## src/rtl/rle_pkg.sv

```systemverilog
// Shared types and defaults for the run-length packer.
// Used by rle_packer, rle_out_reg and rle_packer_if.
package rle_pkg;

    localparam int WIDTH_DEF = 8;
    localparam int CNT_W_DEF = 8;
    localparam int CNT_MAX   = (1 << CNT_W_DEF) - 1;

    typedef enum logic {
        IDLE = 1'b0,
        RUN  = 1'b1
    } rle_state_e;

endpackage

```

## src/rtl/rle_packer_if.sv

```systemverilog
// Symbol input stream plus run output stream of rle_packer.
// master = traffic source/sink side, slave = packer side.
interface rle_packer_if
    import rle_pkg::*;
#(
    parameter int WIDTH = WIDTH_DEF,
    parameter int CNT_W = CNT_W_DEF
);

    logic             in_valid;
    logic             in_ready;
    logic [WIDTH-1:0] data_in;
    logic             out_valid;
    logic             out_ready;
    logic [WIDTH-1:0] out_value;
    logic [CNT_W-1:0] out_count;

    modport master (
        output in_valid,
        output data_in,
        output out_ready,
        input  in_ready,
        input  out_valid,
        input  out_value,
        input  out_count
    );

    modport slave (
        input  in_valid,
        input  data_in,
        input  out_ready,
        output in_ready,
        output out_valid,
        output out_value,
        output out_count
    );

endinterface

```

## src/rtl/rle_out_reg.sv

```systemverilog
// Holding register for one completed run (value, count).
// A load in the same cycle as a transfer replaces it without a bubble.
module rle_out_reg
    import rle_pkg::*;
#(
    parameter int WIDTH = WIDTH_DEF,
    parameter int CNT_W = CNT_W_DEF
) (
    input  logic             clk_p,
    input  logic             rst_n,
    input  logic             load,
    input  logic [WIDTH-1:0] load_value,
    input  logic [CNT_W-1:0] load_count,
    input  logic             out_ready,
    output logic             out_valid,
    output logic [WIDTH-1:0] out_value,
    output logic [CNT_W-1:0] out_count
);

    // Capture a new run, or drop valid once the current one is taken.
    always_ff @(posedge clk_p or negedge rst_n) begin
        if (!rst_n) begin
            out_valid <= 1'b0;
            out_value <= '0;
            out_count <= '0;
        end else if (load) begin
            out_valid <= 1'b1;
            out_value <= load_value;
            out_count <= load_count;
        end else if (out_ready) begin
            out_valid <= 1'b0;
        end
    end

endmodule

```

## src/rtl/rle_packer.sv

```systemverilog
// Run-length packer: collapses equal consecutive symbols into (value, count).
// Optional flush input compiled in with RLE_FLUSH_EN.
module rle_packer
    import rle_pkg::*;
#(
    parameter int WIDTH = WIDTH_DEF,
    parameter int CNT_W = CNT_W_DEF
) (
    input  logic        clk_p,
    input  logic        rst_n,
`ifdef RLE_FLUSH_EN
    input  logic        flush,
`endif
    rle_packer_if.slave bus
);

    localparam logic [CNT_W-1:0] RUN_MAX = '1;
    localparam logic [CNT_W-1:0] ONE     = CNT_W'(1);

    rle_state_e       state;
    logic [WIDTH-1:0] run_val;
    logic [CNT_W-1:0] run_cnt;

    logic out_busy;
    logic flush_req;
    logic accept;
    logic run_break;
    logic beat_emit;
    logic flush_emit;
    logic emit;

`ifdef RLE_FLUSH_EN
    assign flush_req = flush;
`else
    assign flush_req = 1'b0;
`endif

    assign out_busy   = bus.out_valid && !bus.out_ready;
    assign bus.in_ready = !out_busy && !flush_req;
    assign accept     = bus.in_valid && bus.in_ready;
    assign run_break  = (bus.data_in != run_val) || (run_cnt == RUN_MAX);
    assign beat_emit  = accept && (state == RUN) && run_break;
    assign flush_emit = flush_req && (state == RUN) && !out_busy;
    assign emit       = beat_emit || flush_emit;

    // Run tracker: start, extend or restart the pending run.
    always_ff @(posedge clk_p or negedge rst_n) begin
        if (!rst_n) begin
            state   <= IDLE;
            run_val <= '0;
            run_cnt <= '0;
        end else if (flush_emit) begin
            state   <= IDLE;
            run_cnt <= '0;
        end else if (accept) begin
            unique case (state)
                IDLE: begin
                    state   <= RUN;
                    run_val <= bus.data_in;
                    run_cnt <= ONE;
                end
                RUN: begin
                    if (run_break) begin
                        run_val <= bus.data_in;
                        run_cnt <= ONE;
                    end else begin
                        run_cnt <= run_cnt + ONE;
                    end
                end
                default: state <= IDLE;
            endcase
        end
    end

    rle_out_reg #(
        .WIDTH (WIDTH),
        .CNT_W (CNT_W)
    ) u_out_reg (
        .clk_p      (clk_p),
        .rst_n      (rst_n),
        .load       (emit),
        .load_value (run_val),
        .load_count (run_cnt),
        .out_ready  (bus.out_ready),
        .out_valid  (bus.out_valid),
        .out_value  (bus.out_value),
        .out_count  (bus.out_count)
    );

endmodule

```

## src/flat_wrapper.sv

```systemverilog
// flat-port wrapper written by rule: the top's interface ports become plain ports
module rle_packer_flat import rle_pkg::*;
#(
    parameter int WIDTH = WIDTH_DEF,
    parameter int CNT_W = CNT_W_DEF
)
  (clk_p, rst_n, bus_in_valid, bus_data_in, bus_out_ready, bus_in_ready, bus_out_valid, bus_out_value, bus_out_count);
  rle_packer_if #(.WIDTH(WIDTH), .CNT_W(CNT_W)) bus_i ();
  input  logic clk_p;
  input  logic rst_n;
  input wire logic [$bits(bus_i.in_valid)-1:0] bus_in_valid;
  input wire logic [$bits(bus_i.data_in)-1:0] bus_data_in;
  input wire logic [$bits(bus_i.out_ready)-1:0] bus_out_ready;
  output wire logic [$bits(bus_i.in_ready)-1:0] bus_in_ready;
  output wire logic [$bits(bus_i.out_valid)-1:0] bus_out_valid;
  output wire logic [$bits(bus_i.out_value)-1:0] bus_out_value;
  output wire logic [$bits(bus_i.out_count)-1:0] bus_out_count;
  assign bus_i.in_valid = bus_in_valid;
  assign bus_i.data_in = bus_data_in;
  assign bus_i.out_ready = bus_out_ready;
  assign bus_in_ready = bus_i.in_ready;
  assign bus_out_valid = bus_i.out_valid;
  assign bus_out_value = bus_i.out_value;
  assign bus_out_count = bus_i.out_count;
  rle_packer #(.WIDTH(WIDTH), .CNT_W(CNT_W)) u_core (.clk_p(clk_p), .rst_n(rst_n), .bus(bus_i));
endmodule
```

## config.mk

```make
export PLATFORM = ihp-sg13g2
export DESIGN_NAME = rle_packer_flat
export DESIGN_NICKNAME = d
export VERILOG_FILES = /design/src/rtl/rle_pkg.sv /design/src/rtl/rle_packer_if.sv /design/src/rtl/rle_out_reg.sv /design/src/rtl/rle_packer.sv /design/src/flat_wrapper.sv
export SDC_FILE = /design/constraint.sdc
export NUM_CORES = 1
export LEC_CHECK = 0
export BUFFER_PORTS_ARGS = -buffer_cell sg13g2_buf_2
export CAP_MARGIN = 20
export CORE_ASPECT_RATIO = 1.2
export CORE_UTILIZATION = 35
export DETAILED_ROUTE_END_ITERATION = 16
export PLACE_DENSITY_LB_ADDON = 0.1
export REMOVE_ABC_BUFFERS = 1
export SETUP_SLACK_MARGIN = 0.4
export SYNTH_ARGS = -nofsm -noshare
export SYNTH_HDL_FRONTEND = slang
export SYNTH_SLANG_ARGS = --single-unit
export TNS_END_PERCENT = 10
```

## constraint.sdc

```tcl
create_clock -name clk_p -period 1.2 [get_ports clk_p]
set_input_delay 0.06 -clock clk_p [delete_from_list [all_inputs] [get_ports clk_p]]
set_output_delay 0.06 -clock clk_p [all_outputs]
set_load 0.005 [all_outputs]
```

==> impl_metrics.tcl <==
set metrics [dict create \
    cp_slowest_stage_delay_ps 200 \
    ios 30 \
    cpMaxStageDelayCell "nor4_2" \
    ys.flop_type "dfrbpq_1" \
    grt-ovfl-total 0 \
    utilization_pct 45.7 \
    hold_viol 0 \
    crit_path_start_kind "flip-flop" \
    wl_metal4_um 136 \
    hp-class "primary input to flip-flop" \
    synth_top_area_share_pct 59.1 \
    crit_path_end_kind "flip-flop" \
    seqPwrFrac_pct 66.1 \
    vias 1129 \
    ctsHoldBuffers 0 \
    min_period_ps 1140 \
    final_nets 201 \
    cts.clk_slew.worst_paths_ps 40 \
    core-area_mm2 0.00771 \
    drive_above_1_share_pct 32.6 \
    wl_metal2_um 2630 \
    synth.most_common_cell "dfrbpq_1" \
    rsz0062_at_grt "true" \
    period_share_pct 94.6 \
    placed_cells 169 \
    cp_cell_sequence "xor2_1 > nor4_2 > and2_2 > a21oi_2 > buf_8 > mux2_1" \
    vias_per_cell 5.85 \
    switching_share_pct 17.0 \
    placement.cell_area_mm2 0.00319 \
    whs_ps 41.1 \
    path_max_fanout 8 \
    start_util_pct 36.6 \
    setup_viol 0 \
    critPathArrivalTime_ps 1240 \
    taps 0 \
    cts-root-buf "buf_4" \
    drv_fanout 0 \
    p_int_uw 2150 \
    syn_area_mm2 0.00282 \
    gp_congestion 0.458 \
    clk_latency_ps 220 \
    wl_per_cell_um 25.0 \
    dieArea_mm2 0.0156 \
    grt_pass1_wl_um 7630 \
    h-tree-depth 3 \
    p_leak_uw 0.281 \
    insertedDiodeCount 0 \
    drv_cap 0 \
    first_global_vias 1210 \
    clock_path_buffers 2 \
    grt_usage_pct 4.64 \
    yosysSeqAreaShare_pct 59.1 \
    p_per_area_mw_per_mm2 735 \
    fin_setup_tns_ps 0 \
    dieWidth_um 117 \
    drt_iter0_drc 69 \
    postRouteWirelength_um 4820 \
    status "finished, final reports clean" \
    synth_common_cells "dfrbpq_1, mux2_1, nand2_1, xor2_1, o21ai_1" \
    antenna_found_initial 0 \
    grt_max_degree 9 \
    cts_tree "built" \
    yosysTopAreaCell "dfrbpq_1" \
    critPathKind "flip-flop to flip-flop" \
    metal3WireLength_um 2050 \
    skew_ps 4.57 \
    area.growth.synth_to_final_pct 25.1 \
    yosysWarningCount 1 \
    rows 25 \
    cts_buffers 9 \
    hpwl_um 3420 \
    postLayoutCellArea_mm2 0.00353 \
    synth_seq_cells 34 \
    die_h_um 133 \
    clkPwrFrac_pct 21.8 \
    crit_required_ps 1300 \
    hold_depth 2 \
    fillers 463 \
    slew_viol_final 0 \
    ys_top_cells_by_area "dfrbpq_1, mux2_1, xor2_1, nand2_1, o21ai_1" \
    ant_nets 0 \
    share_comb_of_total_power_pct 12.1 \
    synthDistinctLibCells 25 \
    synth.avg_cell_area_um2 22.7 \
    reg2reg_depth 6 \
    drtPass1Iterations 4 \
    clock-sinks 34 \
    syn_inst 124 \
    slew_headroom_pct 90.8 \
    drc 0 \
    fin_cells 193 \
    portBuffers 29 \
    worst_slew_pin_slew_ps 230 \
    fmax_mhz 881 \
    switchingPower_uw 442 \
    irDropWorstVdd_uv 4140 \
]
==> cells in the final DEF (no fill, tap or decap), types with 4 or more instances in the layout <==
cell,synthesis,final
inv_1,4,10
buf_1,3,21
nor4_2,2,4
xor2_1,8,8
and2_1,5,4
mux2_1,25,25
o21ai_1,7,7
buf_2,0,32
buf_8,2,5
dfrbpq_2,0,6
a21o_1,4,4
dfrbpq_1,34,28
buf_4,0,10
nand2_1,9,9
==> layout make-up <==
class	instances	area [µm²]	share of cell area (%)
Clock inverter	6	32.7	0.926
Clock buffer	9	131	3.70
Multi-Input combinational cell	81	1090	30.9
Inverter	4	21.8	0.617
Timing Repair Buffer	59	575	16.3
Sequential cell	34	1680	47.5
==> path summary, 6_finish.rpt <==
check / start / endpoint / slack [ps]
hold / removal: bus_data_in[2] / u_core.run_val[2]$_DFFE_PN0P_ / 40
setup / recovery: u_core.run_val[6]$_DFFE_PN0P_ / u_core.u_out_reg.out_count[4]$_DFFE_PN0P_ / 60
min in group asynchronous: rst_n / u_core.u_out_reg.out_value[7]$_DFFE_PN0P_ / 80
max in group asynchronous: rst_n / u_core.u_out_reg.out_count[5]$_DFFE_PN0P_ / 820
hold reg to reg: u_core.u_out_reg.out_count[2]$_DFFE_PN0P_ / u_core.u_out_reg.out_count[2]$_DFFE_PN0P_ / 320
setup reg to reg: u_core.run_val[6]$_DFFE_PN0P_ / u_core.u_out_reg.out_count[4]$_DFFE_PN0P_ / 60
==> worst max-delay path, delay by kind of cell (launching register included) <==
| kind | cells | cell delay (ps) |
|---|---|---|
| multiplexers | 1 | 130 |
| XOR/XNOR | 1 | 100 |
| flip-flops | 1 | 190 |
| AO/OA/AOI/OAI | 1 | 110 |
| AND/OR/NAND/NOR | 2 | 360 |
| buffers and inverters | 1 | 120 |
==> through the flow <==
step | power, µW | worst slack, ps
global placement | 2010 | 47.3
global route | 2710 | -11.2
CTS | 2620 | 63.3
detailed placement | 2020 | -6.12
finish | 2590 | 64.3
floorplan | 1870 | -137
==> kinds of logic (layout without fill, tap and decap cells) <==
| family | after synthesis | in the layout | synth area share [%] |
|---|---|---|---|
| multiplexers | 25 | 25 | 16.1 |
| flip-flops | 34 | 34 | 59.1 |
| AND/OR/NAND/NOR | 33 | 33 | 11.9 |
| AO/OA/AOI/OAI | 15 | 15 | 5.60 |
| buffers and inverters | 9 | 78 | 3.22 |
| XOR/XNOR | 8 | 8 | 4.12 |
==> layer usage <==
metal | track usage (%) | part of all wire (%) | up-vias
Metal1 | - | - | 605
Metal5 | 0 | 0 | -
Metal3 | 6.79 | 43 | 21
Metal4 | 0.185 | 2.8 | 0
Metal2 | 12.4 | 55 | 503
==> power by group through the flow <==
stage | clock, µW | sequential (µW) | combinational [µW]
after floorplan | 0 | 1720 | 152
after global placement | 0 | 1720 | 290
after detailed placement | 0 | 1730 | 292
after CTS | 589 | 1710 | 322
after global routing | 640 | 1720 | 348
final | 565 | 1710 | 314
==> registers in the layout (all words and copies together), names as in the netlist <==
name,cells
u_core.run_cnt,8
u_core.run_val,8
u_core.state,1
u_core.u_out_reg.out_count,8
u_core.u_out_reg.out_valid,1
u_core.u_out_reg.out_value,8
==> timing repair <==
item                       in CTS  in global routing
pin swaps                       8                  4
setup endpoints to repair      33                 34
setup buffers                   8                  1
gates resized for setup        14                  6
hold endpoints to repair        0                  0
Power figures use the tool's default switching activity.
